--- src/rtl/maf_pkg.sv ---
// -----------------------------------------------------------------------------
// maf_pkg
// Shared definitions for the moving-average stream controller.
//   MAF_WIDTH / MAF_N : default sample width and filter window length
//   MAF_SHIFT         : log2 of the window length (divide-by-N as a shift)
//   state_e           : controller FSM encoding
// -----------------------------------------------------------------------------
package maf_pkg;

  localparam int unsigned MAF_WIDTH = 16;
  localparam int unsigned MAF_N     = 16;
  localparam int unsigned MAF_SHIFT = $clog2(MAF_N);

  typedef enum logic [1:0] {
    ST_IDLE  = 2'd0,
    ST_RUN   = 2'd1,
    ST_DRAIN = 2'd2,
    ST_CLEAR = 2'd3
  } state_e;

endpackage : maf_pkg

--- src/rtl/maf_out_fifo.sv ---
// -----------------------------------------------------------------------------
// maf_out_fifo
// Synchronous FIFO holding filter results until downstream accepts them.
// Push and pop may occur together, including when full or empty. There is no
// bypass: a push into an empty FIFO becomes visible on the following cycle.
// i_clear empties the FIFO and has priority over push/pop.
//   clk, rst_n   : clock, asynchronous active-low reset
//   i_clear      : synchronous flush
//   i_push       : write i_push_data (ignored when full unless popping too)
//   i_pop        : remove head entry (ignored when empty)
//   o_head       : head entry, zero when empty
//   o_count      : number of stored entries
//   o_full/o_empty : occupancy flags
// -----------------------------------------------------------------------------
module maf_out_fifo #(
  parameter  int unsigned WIDTH = 16,
  parameter  int unsigned DEPTH = 4,
  localparam int unsigned AW    = $clog2(DEPTH),
  localparam int unsigned CW    = AW + 1
) (
  input  logic             clk,
  input  logic             rst_n,
  input  logic             i_clear,
  input  logic             i_push,
  input  logic [WIDTH-1:0] i_push_data,
  input  logic             i_pop,
  output logic [WIDTH-1:0] o_head,
  output logic [CW-1:0]    o_count,
  output logic             o_full,
  output logic             o_empty
);

  logic [WIDTH-1:0] r_mem [DEPTH];
  logic [AW-1:0]    r_wr_ptr;
  logic [AW-1:0]    r_rd_ptr;
  logic [CW-1:0]    r_count;
  logic             w_push_ok;
  logic             w_pop_ok;

  assign o_full    = (r_count == CW'(DEPTH));
  assign o_empty   = (r_count == '0);
  assign o_count   = r_count;
  assign o_head    = o_empty ? '0 : r_mem[r_rd_ptr];

  // A pop frees the slot in the same cycle, so a full FIFO can still accept.
  assign w_pop_ok  = i_pop && !o_empty;
  assign w_push_ok = i_push && (!o_full || w_pop_ok);

  // NOTE: sequential state uses non-blocking assignments so every register
  // samples pre-edge values regardless of block evaluation order.
  always_ff @(posedge clk or negedge rst_n) begin
    if (!rst_n) begin
      r_wr_ptr <= '0;
      r_rd_ptr <= '0;
      r_count  <= '0;
    end else if (i_clear) begin
      r_wr_ptr <= '0;
      r_rd_ptr <= '0;
      r_count  <= '0;
    end else begin
      if (w_push_ok) r_wr_ptr <= r_wr_ptr + 1'b1;
      if (w_pop_ok)  r_rd_ptr <= r_rd_ptr + 1'b1;
      case ({w_push_ok, w_pop_ok})
        2'b10:   r_count <= r_count + 1'b1;
        2'b01:   r_count <= r_count - 1'b1;
        default: r_count <= r_count;
      endcase
    end
  end

  // NOTE: the storage array has no reset; entries are only observable once
  // written, because o_head is masked to zero while the FIFO is empty.
  always_ff @(posedge clk) begin
    if (w_push_ok && !i_clear) begin
      r_mem[r_wr_ptr] <= i_push_data;
    end
  end

endmodule : maf_out_fifo

--- src/rtl/maf_stream_ctrl.sv ---
// -----------------------------------------------------------------------------
// maf_stream_ctrl
// Sequences a moving-average filter (no backpressure) between a valid/ready
// upstream and a valid/ready downstream. Filter inputs are only issued when a
// FIFO slot is guaranteed for the result (credit scheme), results are queued
// in maf_out_fifo, and a clear request drains the in-flight result, resets the
// filter for one cycle and restarts warm-up.
//   clk, rst_n               : clock, asynchronous active-low reset
//   cfg_enable, cfg_clear    : accept-samples level, clear/restart pulse
//   s_valid/s_ready/s_data   : upstream sample stream
//   m_valid/m_ready/m_data   : downstream average stream
//   f_rst_n, f_in_valid, f_in_sample : drive the filter
//   f_out_valid, f_out_sample        : filter result
//   warm, busy, ovf_err      : window filled, not idle, sticky result drop
// -----------------------------------------------------------------------------
module maf_stream_ctrl
  import maf_pkg::*;
#(
  parameter int unsigned WIDTH      = MAF_WIDTH,
  parameter int unsigned N          = MAF_N,
  parameter int unsigned FIFO_DEPTH = 4
) (
  input  logic             clk,
  input  logic             rst_n,
  input  logic             cfg_enable,
  input  logic             cfg_clear,
  input  logic             s_valid,
  output logic             s_ready,
  input  logic [WIDTH-1:0] s_data,
  output logic             m_valid,
  input  logic             m_ready,
  output logic [WIDTH-1:0] m_data,
  output logic             f_rst_n,
  output logic             f_in_valid,
  output logic [WIDTH-1:0] f_in_sample,
  input  logic             f_out_valid,
  input  logic [WIDTH-1:0] f_out_sample,
  output logic             warm,
  output logic             busy,
  output logic             ovf_err
);

  localparam int unsigned CW  = $clog2(FIFO_DEPTH) + 1;
  localparam int unsigned WCW = $clog2(N) + 1;

  localparam logic [CW-1:0]  DEPTH_C     = CW'(FIFO_DEPTH);
  localparam logic [WCW-1:0] WARM_FULL   = WCW'(N);
  localparam logic [WCW-1:0] WARM_LAST   = WCW'(N - 1);

  state_e           r_state;
  state_e           w_next_state;
  logic             r_f_rst_n;
  logic             r_inflight;
  logic [WCW-1:0]   r_warm_cnt;
  logic             r_ovf_err;

  logic [CW-1:0]    w_fifo_count;
  logic [CW-1:0]    w_used;
  logic             w_fifo_full;
  logic             w_fifo_empty;
  logic [WIDTH-1:0] w_fifo_head;
  logic             w_pop;
  logic             w_clear;
  logic             w_s_ready;
  logic             w_f_in_valid;

  // Credit: a slot is reserved for every result the filter still owes us.
  assign w_used       = w_fifo_count + CW'(r_inflight);
  assign w_s_ready    = (r_state == ST_RUN) && (w_used < DEPTH_C);
  assign w_f_in_valid = s_valid && w_s_ready;
  assign w_pop        = m_ready && !w_fifo_empty;

  // Flush on the edge entering CLEAR so downstream sees the discard while the
  // filter is held in reset, and keep flushing for the CLEAR cycle itself.
  assign w_clear      = (w_next_state == ST_CLEAR) || (r_state == ST_CLEAR);

  assign s_ready      = w_s_ready;
  assign f_in_valid   = w_f_in_valid;
  assign f_in_sample  = s_data;
  assign f_rst_n      = r_f_rst_n;
  assign m_valid      = !w_fifo_empty;
  assign m_data       = w_fifo_head;
  assign warm         = (r_warm_cnt == WARM_FULL);
  assign busy         = (r_state != ST_IDLE);
  assign ovf_err      = r_ovf_err;

  // NOTE: every combinational output gets a default before the case so no
  // path leaves it unassigned, which would otherwise infer a latch.
  always_comb begin
    w_next_state = r_state;
    case (r_state)
      ST_IDLE: begin
        if (cfg_clear)       w_next_state = ST_DRAIN;
        else if (cfg_enable) w_next_state = ST_RUN;
      end
      ST_RUN: begin
        if (cfg_clear)        w_next_state = ST_DRAIN;
        else if (!cfg_enable) w_next_state = ST_IDLE;
      end
      ST_DRAIN: begin
        // The filter result lags its input by one cycle; wait for it.
        if (!r_inflight) w_next_state = ST_CLEAR;
      end
      ST_CLEAR: begin
        w_next_state = cfg_enable ? ST_RUN : ST_IDLE;
      end
      default: w_next_state = ST_CLEAR;
    endcase
  end

  always_ff @(posedge clk or negedge rst_n) begin
    if (!rst_n) begin
      r_state    <= ST_CLEAR;
      r_f_rst_n  <= 1'b0;
      r_inflight <= 1'b0;
      r_warm_cnt <= '0;
      r_ovf_err  <= 1'b0;
    end else begin
      r_state    <= w_next_state;
      // Filter reset is low exactly while the FSM sits in CLEAR.
      r_f_rst_n  <= (w_next_state != ST_CLEAR);
      // Warm-up samples produce no result, so they hold no credit.
      r_inflight <= w_f_in_valid && (r_warm_cnt >= WARM_LAST);
      if (w_clear) begin
        r_warm_cnt <= '0;
      end else if (w_f_in_valid && (r_warm_cnt != WARM_FULL)) begin
        r_warm_cnt <= r_warm_cnt + 1'b1;
      end
      if (f_out_valid && w_fifo_full && !w_pop) begin
        r_ovf_err <= 1'b1;
      end
    end
  end

  maf_out_fifo #(
    .WIDTH (WIDTH),
    .DEPTH (FIFO_DEPTH)
  ) u_out_fifo (
    .clk         (clk),
    .rst_n       (rst_n),
    .i_clear     (w_clear),
    .i_push      (f_out_valid),
    .i_push_data (f_out_sample),
    .i_pop       (w_pop),
    .o_head      (w_fifo_head),
    .o_count     (w_fifo_count),
    .o_full      (w_fifo_full),
    .o_empty     (w_fifo_empty)
  );

endmodule : maf_stream_ctrl
--- config.mk ---
export PLATFORM = ihp-sg13g2
export DESIGN_NAME = maf_stream_ctrl
export DESIGN_NICKNAME = d
export VERILOG_FILES = /design/src/rtl/maf_pkg.sv /design/src/rtl/maf_out_fifo.sv /design/src/rtl/maf_stream_ctrl.sv
export SDC_FILE = /design/constraint.sdc
export NUM_CORES = 1
export LEC_CHECK = 0
export ABC_AREA = 1
export BUFFER_PORTS_ARGS = -buffer_cell sg13g2_buf_2
export CORE_MARGIN = 30
export CORE_UTILIZATION = 40
export DETAILED_ROUTE_END_ITERATION = 16
export GPL_ROUTABILITY_DRIVEN = 0
export SLEW_MARGIN = 20
export SYNTH_ARGS = -nofsm -noshare
export SYNTH_HDL_FRONTEND = slang
export SYNTH_HIERARCHICAL = 1
export SYNTH_SLANG_ARGS = --single-unit
--- constraint.sdc ---
create_clock -name clk -period 1.6 [get_ports clk]
set_input_delay 0.08 -clock clk [delete_from_list [all_inputs] [get_ports clk]]
set_output_delay 0.08 -clock clk [all_outputs]
set_load 0.005 [all_outputs]
==> results of run 1 <==
registers in the layout, indices dropped and copies added (netlist names):
name,count
u_out_fifo/o_count,3
f_rst_n,1
u_out_fifo/r_rd_ptr,2
r_inflight,1
u_out_fifo/r_wr_ptr,2
r_warm_cnt,5
r_state,2
ovf_err,1
u_out_fifo/r_mem,64
power by group:
group / total, mW / internal, mW / switching [mW]
Clock: 1.35 / 0.783 / 0.562
Combinational: 1.62 / 0.737 / 0.886
Sequential: 3.87 / 3.64 / 0.236
metal layers:
| metal | GRT usage, % | part of all wire [%] | up-vias |
|---|---|---|---|
| Metal1 | - | - | 1893 |
| Metal2 | 13.1 | 57 | 1508 |
| Metal5 | 0 | 0 | - |
| Metal3 | 7.47 | 41 | 63 |
| Metal4 | 0.0795 | 2.2 | 0 |
path summary, 6_finish.rpt:
kind,from,end,cells after the start
max,u_out_fifo/o_count[0],m_data[15],8
min in group asynchronous,rst_n,ovf_err,2
max in group asynchronous,rst_n,r_state[0],3
min reg2reg,ovf_err,ovf_err,2
min,m_ready,ovf_err,4
max reg2reg,u_out_fifo/o_count[0],u_out_fifo/r_mem[0][13],13
through the flow:
| step | hold slack, ns | utilization [%] | std cells | worst slack [ns] | power [mW] |
|---|---|---|---|---|---|
| final | 0.124 | 48.8 | 657 | 0.147 | 6.84 |
| after detailed placement | 0.160 | 44.1 | 601 | 0.115 | 5.45 |
| after CTS | 0.111 | 48.7 | 655 | 0.0107 | 6.89 |
| after floorplan | 0.154 | - | 556 | 0.0942 | 4.91 |
| after global routing | 0.117 | 48.8 | 657 | 0.00302 | 7.24 |
| after global placement | 0.160 | 44.1 | 601 | 0.192 | 5.39 |
layout make-up:
class	count	area (sq um)	area share [%]
inverters	55	308	3.39
flip-flops and latches	81	3970	43.7
tie cells	64	464	5.11
clock buffers	17	392	4.31
clock inverters	15	81.6	0.899
repair buffers	112	1150	12.6
multi-input cells	313	2720	29.9
worst min-delay path: cells and delay by family:
| kind | cells | cell delay (ns) |
|---|---|---|
| AO/OA/AOI/OAI | 1 | 0.09 |
| buffers and inverters | 2 | 0.17 |
| AND/OR/NAND/NOR | 1 | 0.07 |
what timing repair did:
item,CTS,global route
endpoints found under the setup margin,7,54
hold buffers,22,0
setup buffers,0,2
endpoints found under the hold margin,67,0
pin swaps,0,1
cloned,0,0
resized for setup,4,6
cell usage in the layout (no fill, tap or decap), types with 6 or more instances in the layout:
cell type	n
buf_1	32
tiehi	64
o21ai_1	84
nor2_1	6
a21oi_1	37
dlygate4sd3_1	22
dfrbpq_1	79
inv_1	67
buf_2	54
nand3_1	34
buf_8	17
nand2_1	92
nand2b_1	32
cells by family (layout without fill, tap and decap cells):
group	after synthesis	count (layout)	share of synthesized area, %
simple gates	186	186	20.4
flops	81	81	52.6
buf+inv	98	199	11.2
xor+xnor	4	4	0.770
other cells	1	64	0.0963
compound gates	123	123	14.9
==> run metrics, run 1 <==
synthesized area per cell 15.3 sq um; slowest cell delay on critical path 0.24 ns; H-tree Lvls 4; # DRC 0; Num CTS Buffers 17; Routed Antenna Nets 0; Yosys top cell area share 52.6%; max-fanout violation count 1; Max IR drop VDD 14.9 mV; Mapped Cells 493; P&R area growth vs syn 20.6%; Synth area leader dfrbpq_1; Worst Path Class, Setup reg2out; shortest period the worst path allows 1.45 ns; CTS tree done; Via Count 3464; # Taps 0; Rows 36; sequential fraction of the synthesis area 52.6%; first-pass GRT wire length 22.4 mm; Clock Path Buffers 2; port buffer count 45; Area contributors post-synth dfrbpq_1, o21ai_1, nand2_1; Leakage Power 638 nW; worst reg-to-reg setup slack 0.18 ns; slowest cell on the critical path dfrbpq_1; RSZ-0062 raised after global routing no; Primary FF master, synth dfrbpq_1; WL Metal3 5.65 mm; CP Max Fanout 8; outcome finished, violations left; crit path cell chain nor2_2, nand2_2, inv_1, buf_2, buf_4, buf_2, a21oi_1, buf_2; effective utilization at floorplan 40.5%; Fin. Hold Viols 0; 1st-pass router iterations 4; most frequent cell after synthesis nand2_1; Max Clk Rate 688 MHz; Clock transition at path regs 0.03 ns; top cells by instance count after synthesis nand2_1, o21ai_1, dfrbpq_1, inv_1, a21oi_1; critical path's most frequent cell buf_2; Vias/cell 5.27; Mapped Area 0.00754 sq mm; Power Dens Cells 753 mW/mm^2; Initial DRC Count 221; Worst Path Arrival 1.37 ns; Fill cells 1117; Die X 197 um; Setup crit start kind register; synth warn 4; cell area after layout 0.00909 sq mm; Core Area 0.0186 sq mm; gr ovfl total 0; failing checks fanout limit; GRT Total Usage 5.00%; Synth cell types 26; CP Buf/Inv Count 5; Worst setup EP type output pin; Final setup viols 0; Antenna Cells 0; Die Area 0.0389 sq mm; post-DP HPWL 10.6 mm; TNS Setup 0 ns; Slew Limit Fails 0; die height 197 um; skew final 0.00308 ns; wire length per cell 21.2 um; Skew-Pair Late Insertion Delay 0.34 ns; Final period util 90.8%; Routed Metal2 length 7.96 mm; vias in the first global route 3560; post-synthesis register bit count 81; relative slew slack 87.9%; Nets 683; Worst Hold Class in2reg; Top delay family on crit path buffers and inverters; dpl cell area 0.00822 sq mm; initial antenna violation count 0; Clock Sinks 81; root buffer cell buf_4; drt total wl 13.9 mm; Worst Path Required 1.52 ns; layout cell share with drive strength beyond 1 13.9%; Metal4 WL 312 um; worst slew pin tran 0.304 ns; total I/O pin count 78; maxcap violations 0; largest net degree at the start of global routing 17
Note: power is estimated with default switching activity, not from simulation.
==> run 2, diff against run 1 <==
--- a/config.mk
+++ b/config.mk
@@ -6,7 +6,7 @@
 export NUM_CORES = 1
 export LEC_CHECK = 0
 export ABC_AREA = 1
-export BUFFER_PORTS_ARGS = -buffer_cell sg13g2_buf_2
+export BUFFER_PORTS_ARGS = -buffer_cell sg13g2_buf_4
 export CORE_MARGIN = 30
 export CORE_UTILIZATION = 40
 export DETAILED_ROUTE_END_ITERATION = 16
==> run 2 against run 1 <==
The run still ends with fanout limit unresolved. Non-clock buffer count rose by 5. Via count grew 1.8%. Register-to-register slack worse by 0.07 ns. Clock skew is 0.0025 ns higher. Clock power about the same. Die area is the same. Sequential share of layout area fell by 1.3 points. Maximum frequency decreased by 2.4%. First-iteration DRC count shrank 33%. Count of clock-buffer cells in the layout is the same. Design area rose by 3.1%. Critical endpoint is now u_out_fifo/r_mem[2][9]. Largest power group unchanged.
==> run metrics, run 2 (synthesis gave the netlist of run 1 again) <==
drt total wl 13.7 mm; Die X 197 um; Rows 36; shortest period the worst path allows 1.49 ns; dpl cell area 0.00846 sq mm; worst reg-to-reg setup slack 0.11 ns; cell-internal power 5.27 mW; relative slew slack 89.2%; Max IR drop VDD 8.46 mV; Core Area 0.0186 sq mm; Routed Metal2 length 7.84 mm; Num CTS Buffers 17; pre-CTS setup slack 0.0632 ns; H-tree Lvls 4; # Taps 0; hold path depth 4; total I/O pin count 78; 1st-pass router iterations 4; clock share of power 19.3%; Clock transition at path regs 0.04 ns; combinational share of power 24.9%; Power Dens Cells 740 mW/mm^2; post-route insts no fill 662; worst hold start m_ready; failing checks fanout limit; Fin. Hold Viols 0; post-DP HPWL 10.5 mm; TNS Setup 0 ns; commonest cells after routing, fill and taps aside nand2_1, o21ai_1, dfrbpq_1, inv_1, tiehi; vias in the first global route 3551; Via Count 3528; Final setup viols 0; Clock Path Buffers 2; gr ovfl total 0; Worst setup EP type register; worst r2r dst u_out_fifo/r_mem[2][9]; CTS tree done; effective utilization at floorplan 40.5%; outcome finished, violations left; Util after Layout 50.3%; initial antenna violation count 0; sink of the worst hold path ovf_err; Skew-Pair Late Insertion Delay 0.34 ns; GRT Total Usage 4.82%; commonest non-fill, non-tap cell in the layout nand2_1; FF-to-FF path depth 12; Die Area 0.0389 sq mm; port buffer count 45; placed cells 603; worst slew pin tran 0.271 ns; root buffer cell buf_4; Worst Slack Setup Final 0.111 ns; die height 197 um; P_sw 1.67 mW; Vias/cell 5.33; Leakage Power 624 nW; Setup crit start kind register; Worst Path Class, Setup reg2reg; Routed Antenna Nets 0; Nets 688; reg-to-reg critical path startpoint u_out_fifo/o_count[2]; Worst Path Required 1.80 ns; Worst Hold Class in2reg; skew final 0.00554 ns; Worst Path Arrival 1.69 ns; cell area after layout 0.00937 sq mm; Final period util 93.0%; Max Clk Rate 672 MHz; Net Sw Frac 24.1%; first-pass GRT wire length 21.7 mm; largest register by flop count u_out_fifo/r_mem; WL Metal3 5.58 mm; layout cell share with drive strength beyond 1 14.7%; max-fanout violation count 1; max reg flops 64; # DRC 0; Antenna Cells 0; maxcap violations 0; Slew Limit Fails 0; Initial DRC Count 148; wire length per cell 20.7 um; Clock Sinks 81; Metal4 WL 286 um; largest net degree at the start of global routing 17; sequential power share 55.8%; P&R area growth vs syn 24.3%; CP Max Fanout 7
[run 2: layer usage]
| layer | track usage [%] | share of wire [%] |
|---|---|---|
| Metal2 | 12.4 | 57 |
| Metal3 | 7.35 | 41 |
| Metal4 | 0.0795 | 2.1 |
| Metal5 | 0 | 0 |
[run 2: through the flow]
stage	hold WS, ns	total power [mW]
finish	0.131	6.94
global route	0.124	7.33
CTS	0.108	6.98
detailed placement	0.160	5.57
global placement	0.160	5.51
floorplan	0.154	4.91
[run 2: area by class of cell]
cell class                 count  area (sq um)
clock buffer                  17           392
sequential                    81          3970
clock inverter                15          81.6
multi-input combinational    313          2720
timing repair buffer         117          1430
fill                        1120          9250
tie                           64           464
inverter                      55           308
[run 2: power by group through the flow]
stage | clock (mW) | combinational, mW | sequential [mW]
floorplan | 0 | 1.09 | 3.82
global placement | 0 | 1.63 | 3.88
detailed placement | 0 | 1.67 | 3.90
CTS | 1.38 | 1.73 | 3.87
global route | 1.45 | 1.95 | 3.92
finish | 1.34 | 1.73 | 3.87
[run 2: worst max path at each step]
stage | cells after the start | startpoint | slack [ns] | end
2_1_floorplan | 13 | u_out_fifo/o_count[0] | 0.09 | u_out_fifo/r_mem[1][10]
3_5_place_dp | 13 | u_out_fifo/o_count[0] | 0.06 | u_out_fifo/r_mem[0][4]
4_1_cts | 7 | u_out_fifo/o_count[0] | 0.007 | m_data[15]
5_1_grt | 12 | u_out_fifo/o_count[2] | -0.006 | u_out_fifo/r_mem[2][9]
6_report | 12 | u_out_fifo/o_count[2] | 0.11 | u_out_fifo/r_mem[2][9]
3_3_place_gp | 13 | u_out_fifo/o_count[0] | 0.15 | u_out_fifo/r_mem[0][4]
[run 2: critical path, cell delays in order, from the launching register on]
cell and delay [ns]:
dfrbpq_1 0.24, inv_1 0.08, nand2_1 0.09, inv_1 0.05, nor2b_1 0.07, inv_1 0.04, nand3_1 0.06, nand2_2 0.07
nor2_2 0.11, nand3_1 0.18, buf_1 0.11, buf_1 0.13, o21ai_1 0.11
[run 2: timing repair]
item / in CTS / in global routing
setup buffers: 0 / 5
endpoints found under the setup margin: 8 / 73
pin swaps: 0 / 2
endpoints found under the hold margin: 71 / 0
hold buffers: 22 / 0
resized for setup: 1 / 15
